[src/rtl/csa3_serial_adder.sv]
// Nibble-serial adder of three WIDTH-bit operands plus carry-in.
// One 4-bit slice is reduced per RUN cycle; the 2-bit carry ripples between slices.
module csa3_serial_adder #(
    parameter int WIDTH = 16
) (
    input  logic             clk,
    input  logic             rst,
    input  logic             in_valid,
    output logic             in_ready,
    input  logic [WIDTH-1:0] in1,
    input  logic [WIDTH-1:0] in2,
    input  logic [WIDTH-1:0] in3,
    input  logic             cin,
    output logic             out_valid,
    input  logic             out_ready,
    output logic [WIDTH+1:0] sum,
    output logic             busy
);
    localparam int NIB   = WIDTH / 4;
    localparam int IDX_W = (NIB > 1) ? $clog2(NIB) : 1;
    localparam int SW    = WIDTH + 2;

    typedef enum logic [1:0] {
        IDLE = 2'd0,
        RUN  = 2'd1,
        DONE = 2'd2
    } state_t;

    state_t             state_q, state_d;
    logic [IDX_W-1:0]   idx_q, idx_d;
    logic [1:0]         carry_q, carry_d;
    logic [WIDTH-1:0]   a_q, a_d, b_q, b_d, c_q, c_d;
    logic [SW-1:0]      sum_q, sum_d;
    logic [IDX_W+1:0]   sh_s;
    logic [5:0]         slice_s;
    logic               last_s;

    // 3:2 compression of the three nibbles, then one add folds in the carry pair.
    function automatic logic [5:0] slice3(input logic [3:0] a, input logic [3:0] b,
                                          input logic [3:0] c, input logic [1:0] cy);
        logic [3:0] s;
        logic [3:0] m;
        s = a ^ b ^ c;
        m = (a & b) | (a & c) | (b & c);
        return 6'(s) + {1'b0, m, 1'b0} + 6'(cy);
    endfunction

    // Current-slice arithmetic.
    always_comb begin
        sh_s    = {idx_q, 2'b00};
        slice_s = slice3(4'(a_q >> sh_s), 4'(b_q >> sh_s), 4'(c_q >> sh_s), carry_q);
        last_s  = (idx_q == IDX_W'(NIB - 1));
    end

    // Next-state and datapath update.
    always_comb begin
        state_d = state_q;
        idx_d   = idx_q;
        carry_d = carry_q;
        a_d     = a_q;
        b_d     = b_q;
        c_d     = c_q;
        sum_d   = sum_q;
        case (state_q)
            IDLE: begin
                if (in_valid) begin
                    a_d     = in1;
                    b_d     = in2;
                    c_d     = in3;
                    carry_d = {1'b0, cin};
                    idx_d   = '0;
                    state_d = RUN;
                end else begin
                    state_d = IDLE;
                end
            end
            RUN: begin
                sum_d   = (sum_q & ~(SW'(4'hF) << sh_s)) | (SW'(slice_s[3:0]) << sh_s);
                carry_d = slice_s[5:4];
                if (last_s) begin
                    sum_d[SW-1:WIDTH] = slice_s[5:4];
                    state_d           = DONE;
                end else begin
                    idx_d = idx_q + IDX_W'(1);
                end
            end
            DONE: begin
                if (out_ready) begin
                    state_d = IDLE;
                end else begin
                    state_d = DONE;
                end
            end
            default: begin
                state_d = IDLE;
            end
        endcase
    end

    // State and datapath registers.
    always_ff @(posedge clk or posedge rst) begin
        if (rst) begin
            state_q <= IDLE;
            idx_q   <= '0;
            carry_q <= 2'b00;
            a_q     <= '0;
            b_q     <= '0;
            c_q     <= '0;
            sum_q   <= '0;
        end else begin
            state_q <= state_d;
            idx_q   <= idx_d;
            carry_q <= carry_d;
            a_q     <= a_d;
            b_q     <= b_d;
            c_q     <= c_d;
            sum_q   <= sum_d;
        end
    end

    // Handshake outputs decode straight from the state register.
    always_comb begin
        in_ready  = (state_q == IDLE);
        out_valid = (state_q == DONE);
        busy      = (state_q != IDLE);
        sum       = sum_q;
    end
endmodule

[config.mk]
export PLATFORM = asap7
export DESIGN_NAME = csa3_serial_adder
export DESIGN_NICKNAME = d
export VERILOG_FILES = /design/src/rtl/csa3_serial_adder.sv
export SDC_FILE = /design/constraint.sdc
export NUM_CORES = 1
export LEC_CHECK = 0
export BUFFER_PORTS_ARGS = -buffer_cell BUFx2_ASAP7_75t_R
export CORE_MARGIN = 0.5
export CORE_UTILIZATION = 49
export CORNER = TC
export CTS_BUF_LIST = BUFx8_ASAP7_75t_R
export DETAILED_ROUTE_END_ITERATION = 12
export GPL_TIMING_DRIVEN = 0
export PLACE_DENSITY_LB_ADDON = 0.1
export SLEW_MARGIN = 30
export SYNTH_ARGS = -nofsm -noshare
export SYNTH_HDL_FRONTEND = slang
export SYNTH_SLANG_ARGS = --single-unit
[constraint.sdc]
# times in ps, capacitances in fF
create_clock -name clk -period 725 [get_ports clk]
set_clock_uncertainty 15 [all_clocks]
set_input_delay 36.25 -clock clk [delete_from_list [all_inputs] [get_ports clk]]
set_output_delay 36.25 -clock clk [all_outputs]
set_load 2 [all_outputs]
Word-level counts from Yosys, hierarchy flattened --
Index checks and enable logic that the tools add are counted. W data, S select, Z words.
Word-level totals: register bits 72, logic and storage cells 47, input port bits 53, output and inout port bits 21
Operators by class: add/subtract/negate cells 3, reductions and logical operators 6, multiplexer cells 10, bitwise gates (word level) 10, eq/ne operators 6, shifts and indexed selects 5
Operator list (number):
- $shr A16 B4 Y4 | 3
- $and A18 B18 Y18 | 1
- $not A18 Y18 | 1
- $or A18 B18 Y18 | 1
- $shl A4 B4 Y18 | 1
- $shl A4 B4 Y18 const A | 1
- $and A4 B4 Y4 | 3
- $mux W2 | 6
- $or A4 B4 Y4 | 2
- $pmux W2 S2 | 2
- $xor A4 B4 Y4 | 2
- $add A4 B5 Y6 | 1
- $add A6 B2 Y6 | 1
- $ne A2 B2 Y1 const B | 3
- $pmux W2 S3 | 1
- $eq A2 B2 Y1 const B | 2
- $reduce_and A2 Y1 | 2
- $reduce_bool A2 Y1 | 2
- $reduce_and A3 Y1 | 1
- $add A2 B1 Y2 const B | 1
- $eq A2 B1 Y1 const B | 1
- $logic_not A2 Y1 | 1
- $mux W1 | 1

Logic depth before layout (Yosys ltp) --
Gate-level depths: netlist (run 1).
word-level depth 9, gate-level depth with buffers 16, gate-level depth less buffers 15

Least setup slack after synthesis (run 1) --
No wires, ideal clock.
path kind register to register, start reg idx_q[1], end reg carry_q[1], arrival 505.6 ps, path slack 176.4 ps, setup time 28.0 ps, required time 682.0 ps, cell stages (with the launch flop) 16, buffers on the path 1, period minus slack after synthesis 548.6 ps, cell sequence DFFASRHQNx1 INVx1 BUFx2 AO21x1 OA21x2 FAx1 INVx1 FAx1 AND3x1 INVx1 FAx1 INVx1 OA21x2 OA21x2 OA22x2 OAI21x1
On the way: longest elaborated chain between the ends 7, elaborated cells on any way between the ends 13, those cells by class add/sub: 2; shift: 3; mux: 1; bitwise: 7
Ends and longest elaborated chain:
- start, declared | line 30 | logic [IDX_W-1:0] idx_q, idx_d;
- start signal, assigned | line 112 | idx_q <= idx_d;
- $shr A16 B4 Y4 | line 51 | slice_s = slice3(4'(a_q >> sh_s), 4'(b_q >> sh_s), 4'(c_q >> sh_s), carry_q);
- $and A4 B4 Y4 | line 44 | m = (a & b) | (a & c) | (b & c);
- $or A4 B4 Y4 (2 in series) | line 44
- $add A4 B5 Y6 (*) | line 45 | return 6'(s) + {1'b0, m, 1'b0} + 6'(cy);
- $add A6 B2 Y6 (*) | line 45
- $pmux W2 S2 (*) | line 64 | case (state_q)
- end signal, assigned | line 113 | carry_q <= carry_d;
- end, declared | line 31 | logic [1:0] carry_q, carry_d;
Every way passes the cells marked *; elsewhere a longest branch is shown, timed or not. A chain may end at the register's enable or synchronous reset.

Worst setup path after layout (run 1) --
Same ends and word-level chain as after synthesis.

==> results of run 1 <==
## path summary, 6_finish.rpt
kind / to / start / cells past startpoint / slack (ps)
min reg2reg: b_q[5] / b_q[5] / 2 / 54
min in group asynchronous: sum[8] / rst / 4 / 16
max reg2reg: carry_q[1] / idx_q[1] / 15 / 124
max: carry_q[1] / idx_q[1] / 15 / 124
min: carry_q[1] / in_valid / 4 / 6
max in group asynchronous: c_q[14] / rst / 6 / 577
## registers in the layout, summed over array words and instances (netlist names)
name / count
a_q: 16
state_q: 2
sum: 18
c_q: 16
idx_q: 2
carry_q: 2
b_q: 16
## through the flow
stage / cell area (um^2) / hold WS, ps / utilization, % / worst slack [ps]
4_1_cts: 73.8 / 5.12 / 65.6 / 127
6_report: 73.8 / 6.00 / 65.6 / 124
2_1_floorplan: 59.8 / 31.9 / - / 176
3_5_place_dp: 68.1 / 40.3 / 60.5 / 124
5_1_grt: 73.8 / 4.22 / 65.6 / 96.9
3_3_place_gp: 67.4 / 48.3 / 59.9 / 135
## layout by cell type, fill, tap and decap left out, types with 3 or more instances in the layout
cell | Yosys | final
TIEHIx1_ASAP7_75t_R | 1 | 72
BUFx2_ASAP7_75t_R | 8 | 132
AO21x1_ASAP7_75t_R | 19 | 19
NOR2x1_ASAP7_75t_R | 4 | 4
INVx2_ASAP7_75t_R | 1 | 4
AND2x2_ASAP7_75t_R | 13 | 13
OAI21x1_ASAP7_75t_R | 10 | 10
BUFx8_ASAP7_75t_R | 0 | 10
NAND2x1_ASAP7_75t_R | 62 | 62
XNOR2x2_ASAP7_75t_R | 3 | 3
OR3x1_ASAP7_75t_R | 5 | 5
INVx1_ASAP7_75t_R | 50 | 50
XOR2x2_ASAP7_75t_R | 4 | 4
BUFx3_ASAP7_75t_R | 9 | 9
OR2x2_ASAP7_75t_R | 21 | 21
OA21x2_ASAP7_75t_R | 70 | 70
DFFASRHQNx1_ASAP7_75t_R | 72 | 72
OA211x2_ASAP7_75t_R | 12 | 12
FAx1_ASAP7_75t_R | 6 | 6
## routing by layer
metal / vias to the layer above / track usage, %
M3: 189 / 20.9
M4: 48 / 2.17
M1: 1574 / -
M6: 0 / 0
M7: - / 0
M5: 0 / 3.38
M2: 2221 / 23.7
## critical path: stages (launching register included)
cell and delay (ps):
DFFASRHQNx1_ASAP7_75t_R 69, INVx1_ASAP7_75t_R 30, BUFx2_ASAP7_75t_R 46, AO21x1_ASAP7_75t_R 33, OA21x2_ASAP7_75t_R 29, FAx1_ASAP7_75t_R 64
INVx1_ASAP7_75t_R 20, FAx1_ASAP7_75t_R 70, AND3x1_ASAP7_75t_R 41, INVx1_ASAP7_75t_R 14, FAx1_ASAP7_75t_R 22, INVx1_ASAP7_75t_R 26
OA21x2_ASAP7_75t_R 30, OA21x2_ASAP7_75t_R 24, OA22x2_ASAP7_75t_R 30, OAI21x1_ASAP7_75t_R 13
## area by class of cell
| cell class | instances | area, um^2 | share of cell area, % |
|---|---|---|---|
| Buffer | 21 | 2.19 | 2.96 |
| Clock buffer | 10 | 1.75 | 2.37 |
| Clock inverter | 5 | 0.292 | 0.395 |
| Inverter | 51 | 2.27 | 3.08 |
| Multi-Input combinational cell | 243 | 24.9 | 33.8 |
| Sequential cell | 72 | 27.3 | 37.0 |
| Tap cell | 78 | 2.27 | 3.08 |
| Tie cell | 72 | 3.15 | 4.27 |
| Timing Repair Buffer | 126 | 9.68 | 13.1 |
## cell families (layout without fill, tap and decap cells)
logic type | count (synthesis) | in the layout
AO/OA/AOI/OAI | 117 | 117
AND/OR/NAND/NOR | 111 | 111
flip-flops | 72 | 72
buffers and inverters | 72 | 213
adder cells (fa/ha/maj) | 8 | 8
XOR/XNOR | 7 | 7
other | 1 | 72
## timing repair
item                                    in CTS  in global routing
endpoints found under the hold margin       72                  0
gates resized for setup                      0                  0
endpoints found under the setup margin       0                  0
hold buffers                                51                  0
==> metrics.md, run 1 <==
| Metric | Value |
|---|---|
| Share of layout cells above drive strength 1 | `49.0%` |
| Buffer depth of the longest clock path | `2` |
| Yosys warning total | `1` |
| Total inserted antenna cells | `0` |
| Nets@finish | `655` |
| Time the worst path needs with I/O delays and setup | `approximately 600 ps` |
| Critical Setup Path Class | `register to register` |
| Number of buffers inserted by post-CTS setup repair | `0` |
| Max Clock Freq | `1660 MHz` |
| Die Span X | `approximately 12 um` |
| M4 routed wirelength | `around 75 um` |
| Cell area after synthesis | `~57 um^2` |
| Clock tree from TritonCTS | `built` |
| Average vias per placed instance | `5.95` |
| Instance count after placement with tap cells included | `612` |
| Worst-Skew Late Latency | `53 ps` |
| Leading area contributor after synthesis | `DFFASRHQNx1_ASAP7_75t_R` |
| Count of nets left with antenna violations after detail routing | `0` |
| Most frequent cells after synthesis | `DFFASRHQNx1_ASAP7_75t_R, OA21x2_ASAP7_75t_R, NAND2x1_ASAP7_75t_R, INVx1_ASAP7_75t_R, OR2x2_ASAP7_75t_R` |
| Data arrival, critical path | `619 ps` |
| Count of boundary I/O pins | `74` |
| Half-perimeter wire length after placement | `about 810 um` |
| Portion of the post-synthesis area used by sequential elements | `48.1%` |
| Number of violations of the max-capacitance limit | `0` |
| Die Ht | `11.8 um` |
| Number of distinct standard cells referenced by the synthesized netlist | `30` |
| Number of rows in the core area | `39` |
| Complex-gate fraction of the synthesized area | `22.0%` |
| Weighted congestion at the end of routability-driven global placement | `0.576` |
| Overflow left after global routing | `0` |
| Period utilisation layout | `between 80 and 90%` |
| Dominant combinational cell family by area after synthesis | `compound AO/OA/AOI/OAI gates` |
| Via count of the first global-routing pass | `approximately 3800` |
| Highest metal layer used by the detailed router | `M5` |
| Cell types occupying the most area after synthesis | `DFFASRHQNx1_ASAP7_75t_R, OA21x2_ASAP7_75t_R, NAND2x1_ASAP7_75t_R` |
| Setup total negative slack | `0 ps` |
| Relative slew slack | `55.6%` |
| Total routed wire length on the M2 layer | `between 400 and 500 um` |
| Overall via count from detail_route | `4032` |
| Data required time at the worst endpoint | `743 ps` |
| Number of buffers created by CTS | `9` |
| GRT Resource Usage Total | `10.2%` |
| Area share of the largest cell type after synthesis | `48.1%` |
| Seq cells post-synth | `72` |
| Routed wire length on M3 | `564 um` |
| First drt pass iteration count | `3` |
| Clock tree root driver cell | `BUFx8_ASAP7_75t_R` |
| CTS clock-pin slew for the worst setup and hold paths | `15 ps` |
| Number of port buffers | `73` |
| Dominant synthesized flop cell | `DFFASRHQNx1_ASAP7_75t_R` |
| Number of endpoints failing setup at the final stage | `0` |
| Post-synthesis instance total | `388` |
| Synthesis-to-finish area growth | `30.2%` |
| Number of max-slew violations in the final report | `0` |
| Sort of element at the end of the critical path | `register` |
| Biggest fanout along the worst timing path | `10` |
| Share of flip-flops with an asynchronous set or reset | `100%` |
| Non-filler instance count after layout | `678` |
| Floorplan die area | `138 um^2` |
| Number of design-rule violations left by the first detailed-router iteration | `96` |
| Adder-Cell Fraction of Synth Area | `2.62%` |
| Xor/xnor cell area share of the yosys netlist | `1.98%` |
| Simple-gate area share of the yosys netlist | `around 17%` |
| Core region area | `~110 um^2` |
| Cell with the most instances after synthesis | `DFFASRHQNx1_ASAP7_75t_R` |
| Total detailed-routing wirelength | `approximately 1100 um` |
| Total of fill cells in the finished design | `just over 600` |
| Global-route wire length before repair | `1780 um` |
| Tightest Hold Check Type | `input port to register` |
| Maximum level of the CTS H-tree | `3` |
| RSZ-0062 raised after global routing | `false` |
| Kind of launch point of the worst setup path | `register` |
| Routed len/inst | `1.61 um` |
| Transition time of the tightest slew-check pin | `142 ps` |
| CTS sink cnt | `72` |
| Pin count of the biggest net entering global routing | `28` |
| Initial Util | `between 50% and 60%` |
| Avg Inst Size Synth | `0.146 um^2` |
| Outcome | `complete, no violations` |
| DRC violations left | `0` |
| Number of endpoints with negative hold slack in the final report | `0` |
Power of run 1 is not shown: default switching activity piles up to over one toggle a cycle in this logic, so the estimate is an artifact.
==> run 2: changes to the inputs <==
==> constraint.sdc (replaced) <==
# times in ps, capacitances in fF
create_clock -name clk -period 510 [get_ports clk]
set_clock_uncertainty 15 [all_clocks]
set_input_delay 25.5 -clock clk [delete_from_list [all_inputs] [get_ports clk]]
set_output_delay 25.5 -clock clk [all_outputs]
set_load 2 [all_outputs]
==> metrics.md, run 2 (synthesis results as in run 1) <==
| Metric | Value |
|---|---|
| CTS clock-pin slew for the worst setup and hold paths | `15 ps (about the same)` |
| Relative slew slack | `67.7% (+12 points)` |
| Total of fill cells in the finished design | `586 (-5.6%)` |
| Setup total negative slack | `-43.2 ps (-43.2 ps)` |
| Period utilisation layout | `104% (+21 points)` |
| Transition time of the tightest slew-check pin | `103 ps (-38.9 ps)` |
| Commonest cells after routing, fill and taps aside | `BUFx2_ASAP7_75t_R, DFFASRHQNx1_ASAP7_75t_R, TIEHIx1_ASAP7_75t_R, OA21x2_ASAP7_75t_R, NAND2x1_ASAP7_75t_R` |
| Critical Setup Path Class | `register to register` |
| Data arrival, critical path | `548 ps (-71 ps)` |
| Tightest Hold Check Type | `input port to asynchronous set/reset pin` |
| Time the worst path needs with I/O delays and setup | `530 ps (-71.7 ps)` |
| Die Ht | `11.8 um (unchanged)` |
| Ordered cell list for the critical path | `BUFx6f > BUFx2 > BUFx3 > NAND2x1 > OA211x2 > INVx1 > OA21x2 > FAx1 > INVx1 > FAx1 > AND3x1 > INVx2 > FAx1 > INVx1 > OA21x2 > OA21x2 > OA22x2 > OAI21x1` |
| Average vias per placed instance | `5.93 (-0.36%)` |
| Number of port buffers | `73 (unchanged)` |
| Pin count of the biggest net entering global routing | `22 (-21%)` |
| Kind of launch point of the worst setup path | `register` |
| RSZ-0062 raised after global routing | `true` |
| Final design utilization | `71.2% (+5.6 points)` |
| Initial Util | `50.3% (unchanged)` |
| Routed wire length on M3 | `599 um (+6.2%)` |
| Count of nets left with antenna violations after detail routing | `0 (unchanged)` |
| Outcome | `complete, but fails checks` |
| Delay of the slowest critical-path stage | `59 ps (-11 ps)` |
| Maximum level of the CTS H-tree | `3 (unchanged)` |
| Number of buffers created by CTS | `9 (unchanged)` |
| Clock tree root driver cell | `BUFx8_ASAP7_75t_R` |
| M4 routed wirelength | `95 um (+27%)` |
| Number of endpoints failing setup at the final stage | `6 (+6)` |
| Buffer depth of the longest clock path | `2 (unchanged)` |
| DRC violations left | `0 (unchanged)` |
| Instance count after placement with tap cells included | `613 (+0.16%)` |
| CTS sink cnt | `72 (unchanged)` |
| Count of boundary I/O pins | `74 (unchanged)` |
| Die Span X | `11.8 um (unchanged)` |
| Floorplan die area | `138 um^2 (unchanged)` |
| Share of layout cells above drive strength 1 | `54.7% (+5.7 points)` |
| Sort of element at the end of the critical path | `register` |
| Total inserted antenna cells | `0 (unchanged)` |
| First drt pass iteration count | `2 (-1)` |
| Post-route worst hold slack | `1.58 ps (-4.41 ps)` |
| Number of violations of the max-capacitance limit | `0 (unchanged)` |
| Synthesis-to-finish area growth | `41.4%` |
| Overflow left after global routing | `0 (unchanged)` |
| Routed len/inst | `1.53 um (-4.8%)` |
| Worst-Skew Late Latency | `53 ps (about the same)` |
| Crit path max-delay family | `compound AO/OA/AOI/OAI gates` |
| Core region area | `113 um^2 (unchanged)` |
| Weighted congestion at the end of routability-driven global placement | `0.579 (+0.54%)` |
| Clock tree from TritonCTS | `built` |
| Most common cell after layout, fill and taps aside | `BUFx2_ASAP7_75t_R` |
| Number of rows in the core area | `39 (unchanged)` |
| Non-filler instance count after layout | `751 (+11%)` |
| Violations in the final reports | `setup timing` |
| Buffer and inverter count on the worst path | `7 (+2)` |
| Total detailed-routing wirelength | `1150 um (+5.5%)` |
| Total routed wire length on the M2 layer | `429 um (+2.9%)` |
| Half-perimeter wire length after placement | `812 um (-0.16%)` |
| Least setup slack across all paths after layout | `-19.6 ps (-143 ps)` |
| Data required time at the worst endpoint | `528 ps (-215 ps)` |
| Biggest fanout along the worst timing path | `6 (-4)` |
| Number of design-rule violations left by the first detailed-router iteration | `63 (-34%)` |
| Global-route wire length before repair | `1910 um (+7.5%)` |
| Overall via count from detail_route | `4450 (+10%)` |
| Slowest stage cell, crit path | `DFFASRHQNx1_ASAP7_75t_R` |
| Nets@finish | `727 (+11%)` |
| Via count of the first global-routing pass | `4101 (+7.7%)` |
| GRT Resource Usage Total | `11.0% (+0.77 points)` |
| Max FFs per register | `18 (unchanged)` |
| Number of endpoints with negative hold slack in the final report | `0 (unchanged)` |
| Max Clock Freq | `1890 MHz (+14%)` |
| Number of max-slew violations in the final report | `0 (unchanged)` |
run 2: cell types whose count changed in the layout (fill, tap and decap cells not counted), sizes merged:
cell | previous run | this run
BUF | 157 | 230
run 2: final timing paths:
path	startpoint	slack, ps	cells after the start	endpoint
worst min-delay path	rst	2	4	sum[10]
worst min register to register	c_q[10]	54	2	c_q[10]
worst max-delay path	idx_q[1]	-20	18	carry_q[1]
worst max register to register	idx_q[1]	-20	18	carry_q[1]
max in group asynchronous	rst	361	7	a_q[15]
min in group clk	in_valid	11	5	carry_q[1]
run 2: metrics by stage:
stage	setup slack, ps	instance area [um^2]
after global placement	-66.0	67.4
after CTS	-14.5	80.0
after global routing	-34.8	80.1
after detailed placement	-73.3	68.2
final	-19.6	80.1
after floorplan	-27.7	59.8
run 2: final cells by class:
| class | instances | area (um^2) | share of cell area [%] |
|---|---|---|---|
| inverters | 51 | 2.30 | 2.87 |
| tie cells | 72 | 3.15 | 3.93 |
| repair buffers | 198 | 15.3 | 19.1 |
| plain buffers | 21 | 2.52 | 3.15 |
| clock buffers | 11 | 1.92 | 2.40 |
| flip-flops and latches | 72 | 27.3 | 34.1 |
| clock inverters | 5 | 0.277 | 0.346 |
| well taps | 78 | 2.27 | 2.84 |
| multi-input cells | 243 | 25.1 | 31.3 |
run 2: worst min-delay path: stages:
cell and delay [ps]:
BUFx2_ASAP7_75t_R 15, BUFx2_ASAP7_75t_R 17, BUFx2_ASAP7_75t_R 19, INVx3_ASAP7_75t_R 23
run 2: per-layer routing:
metal  up-vias  part of all wire, %  global-route usage, %
M3         253                   52                   22.7
M2        2426                   37                   25.6
M7           -                    0                      0
M6           0                    0                      0
M4          51                  8.3                   3.05
M1        1720                    -                      -
M5           0                  2.3                   2.57
run 2: repair_timing:
item                                    4_1_cts  5_1_grt
hold buffers                                102        0
pin swaps                                     6       12
setup buffers                                18        2
gates resized for setup                       9        3
endpoints found under the hold margin        68        0
endpoints found under the setup margin       10        9
cloned                                        2        0
Power of run 2 is left out for the same reason.
==> run 3: changes to the inputs <==
--- a/config.mk
+++ b/config.mk
@@ -6,7 +6,7 @@
 export NUM_CORES = 1
 export LEC_CHECK = 0
 export BUFFER_PORTS_ARGS = -buffer_cell BUFx2_ASAP7_75t_R
-export CORE_MARGIN = 0.5
+export CORE_MARGIN = 1
 export CORE_UTILIZATION = 49
 export CORNER = TC
 export CTS_BUF_LIST = BUFx8_ASAP7_75t_R
==> metrics.md, run 3 (synthesis results as in run 1) <==
| Metric | Value |
|---|---|
| Outcome | `complete, but fails checks` |
| Violations in the final reports | `setup timing` |
| Maximum level of the CTS H-tree | `3 (unchanged)` |
| Count of boundary I/O pins | `74 (unchanged)` |
| Max Clock Freq | `1870 MHz (-1.2%)` |
| Most common cell after layout, fill and taps aside | `BUFx2_ASAP7_75t_R` |
| Time the worst path needs with I/O delays and setup | `536 ps (+6.59 ps)` |
| Register-to-register setup slack | `-26 ps (-7 ps)` |
| Worst R2R End | `carry_q[1]` |
| Number of port buffers | `73 (unchanged)` |
| Average vias per placed instance | `5.96 (+0.55%)` |
| Nets@finish | `719 (-1.1%)` |
| Clock tree root driver cell | `BUFx8_ASAP7_75t_R` |
| Period utilisation layout | `105% (+1.3 points)` |
| Sort of element at the end of the critical path | `register` |
| Number of max-slew violations in the final report | `0 (unchanged)` |
| Least setup slack across all paths after layout | `-26.2 ps (-6.59 ps)` |
| Max FFs per register | `18 (unchanged)` |
| Worst setup endpoint | `carry_q[1]` |
| Die Ht | `12.8 um (+8.5%)` |
| Transition time of the tightest slew-check pin | `142 ps (+39.1 ps)` |
| Critical Setup Path Class | `register to register` |
| Synthesis-to-finish area growth | `39.7%` |
| Total of fill cells in the finished design | `602 (+2.7%)` |
| CTS sink cnt | `72 (unchanged)` |
| Relative slew slack | `55.5% (-12 points)` |
| Commonest cells after routing, fill and taps aside | `BUFx2_ASAP7_75t_R, DFFASRHQNx1_ASAP7_75t_R, TIEHIx1_ASAP7_75t_R, OA21x2_ASAP7_75t_R, NAND2x1_ASAP7_75t_R` |
| Core region area | `113 um^2 (unchanged)` |
| Count of nets left with antenna violations after detail routing | `0 (unchanged)` |
| Kind of launch point of the worst setup path | `register` |
| Clock tree from TritonCTS | `built` |
| Global-route wire length before repair | `2020 um (+5.8%)` |
| Crit path launch | `idx_q[1]` |
| Number of endpoints failing setup at the final stage | `6 (unchanged)` |
| Number of design-rule violations left by the first detailed-router iteration | `83 (+32%)` |
| Worst-Skew Late Latency | `54 ps (about the same)` |
| Number of rows in the core area | `39 (unchanged)` |
| Worst reg-to-reg path cell count | `16 (-2)` |
| Start of the worst register-to-register path | `idx_q[1]` |
| Die Span X | `12.8 um (+8.5%)` |
| Number of buffers created by CTS | `9 (unchanged)` |
| Number of violations of the max-capacitance limit | `0 (unchanged)` |
| Biggest fanout along the worst timing path | `10 (+4)` |
| DRC violations left | `0 (unchanged)` |
| Tightest Hold Check Type | `input port to asynchronous set/reset pin` |
| GRT Resource Usage Total | `9.61% (-1.4 points)` |
| Total inserted antenna cells | `0 (unchanged)` |
| Number of endpoints with negative hold slack in the final report | `0 (unchanged)` |
| Initial Util | `50.3% (unchanged)` |
| Overall via count from detail_route | `4421 (-0.65%)` |
| Half-perimeter wire length after placement | `852 um (+4.9%)` |
| Weighted congestion at the end of routability-driven global placement | `0.584 (+0.79%)` |
| RSZ-0062 raised after global routing | `true` |
| Routed len/inst | `1.65 um (+7.7%)` |
| Total detailed-routing wirelength | `1220 um (+6.4%)` |
| Buffer depth of the longest clock path | `2 (unchanged)` |
| Data required time at the worst endpoint | `527 ps (about the same)` |
| Share of layout cells above drive strength 1 | `54.2% (-0.46 points)` |
| Pin count of the biggest net entering global routing | `33 (+50%)` |
| Overflow left after global routing | `0 (unchanged)` |
| Floorplan die area | `163 um^2 (+18%)` |
| Data arrival, critical path | `554 ps (+6 ps)` |
| Pre-CTS setup slack | `-77.1 ps (-3.85 ps)` |
| Via count of the first global-routing pass | `4385 (+6.9%)` |
| First drt pass iteration count | `3 (+1)` |
| CTS clock-pin slew for the worst setup and hold paths | `16 ps (about the same)` |
[run 3: changes by cell type in the layout (fill, tap and decap cells not counted), sizes merged]
cell,previous run,this run
BUF,230,220
INV,56,57
[run 3: critical path, cell delays in order, from the launching register on]
cell	delay [ps]
DFFASRHQNx1_ASAP7_75t_R	59
BUFx6f_ASAP7_75t_R	25
INVx2_ASAP7_75t_R	11
BUFx4f_ASAP7_75t_R	27
AO21x1_ASAP7_75t_R	27
OA21x2_ASAP7_75t_R	28
FAx1_ASAP7_75t_R	53
INVx1_ASAP7_75t_R	19
FAx1_ASAP7_75t_R	53
AND3x1_ASAP7_75t_R	37
INVx1_ASAP7_75t_R	14
FAx1_ASAP7_75t_R	21
INVx1_ASAP7_75t_R	25
OA21x2_ASAP7_75t_R	28
OA21x2_ASAP7_75t_R	24
OA22x2_ASAP7_75t_R	30
OAI21x1_ASAP7_75t_R	14
[run 3: what timing repair did]
item                                   4_1_cts  5_1_grt
setup endpoints to repair                   10        6
setup buffers                               11        1
resized for setup                           11        0
pin swaps                                    4        1
hold buffers                               102        0
endpoints found under the hold margin       67        0
gates cloned                                 1        0
[run 3: final cells by class]
cell class	count	area (um^2)	share of cell area, %
flip-flops and latches	72	27.3	34.5
multi-input cells	243	25.1	31.7
repair buffers	190	14.6	18.4
tie cells	72	3.15	3.98
plain buffers	21	2.61	3.30
inverters	51	2.29	2.89
well taps	78	2.27	2.87
clock buffers	9	1.57	1.99
clock inverters	6	0.335	0.423
[run 3: worst min-delay path by stage]
| stage | slack, ps | endpoint | cells past startpoint |
|---|---|---|---|
| global route | 3 | sum[10] | 4 |
| floorplan | 21 | a_q[0] | 1 |
| global placement | 38 | c_q[1] | 2 |
| detailed placement | 27 | sum[10] | 2 |
| CTS | 3 | sum[8] | 4 |
| finish | 3 | sum[10] | 4 |
[run 3: routing by layer]
metal / wire length (um) / vias to the layer above / track usage [%]
M7: 0 / - / 0
M6: 0 / 0 / 0
M5: 53 / 2 / 3.51
M4: 117 / 48 / 2.84
M3: 625 / 262 / 20.3
M2: 428 / 2407 / 20.6
M1: - / 1702 / -
[run 3: per-stage QoR]
stage | hold slack (ps) | cells | cell area, um^2 | util (%) | setup TNS, ps
6_report | 2.66 | 742 | 79.2 | 70.3 | -70.6
5_1_grt | 2.65 | 742 | 79.2 | 70.3 | -166
4_1_cts | 2.99 | 741 | 79.1 | 70.3 | -31.2
3_5_place_dp | 26.6 | 612 | 68.1 | 60.5 | -511
3_3_place_gp | 37.6 | 610 | 67.4 | 59.9 | -403
2_1_floorplan | 21.2 | 459 | 59.8 | - | -53.0
Power of run 3 is left out for the same reason.
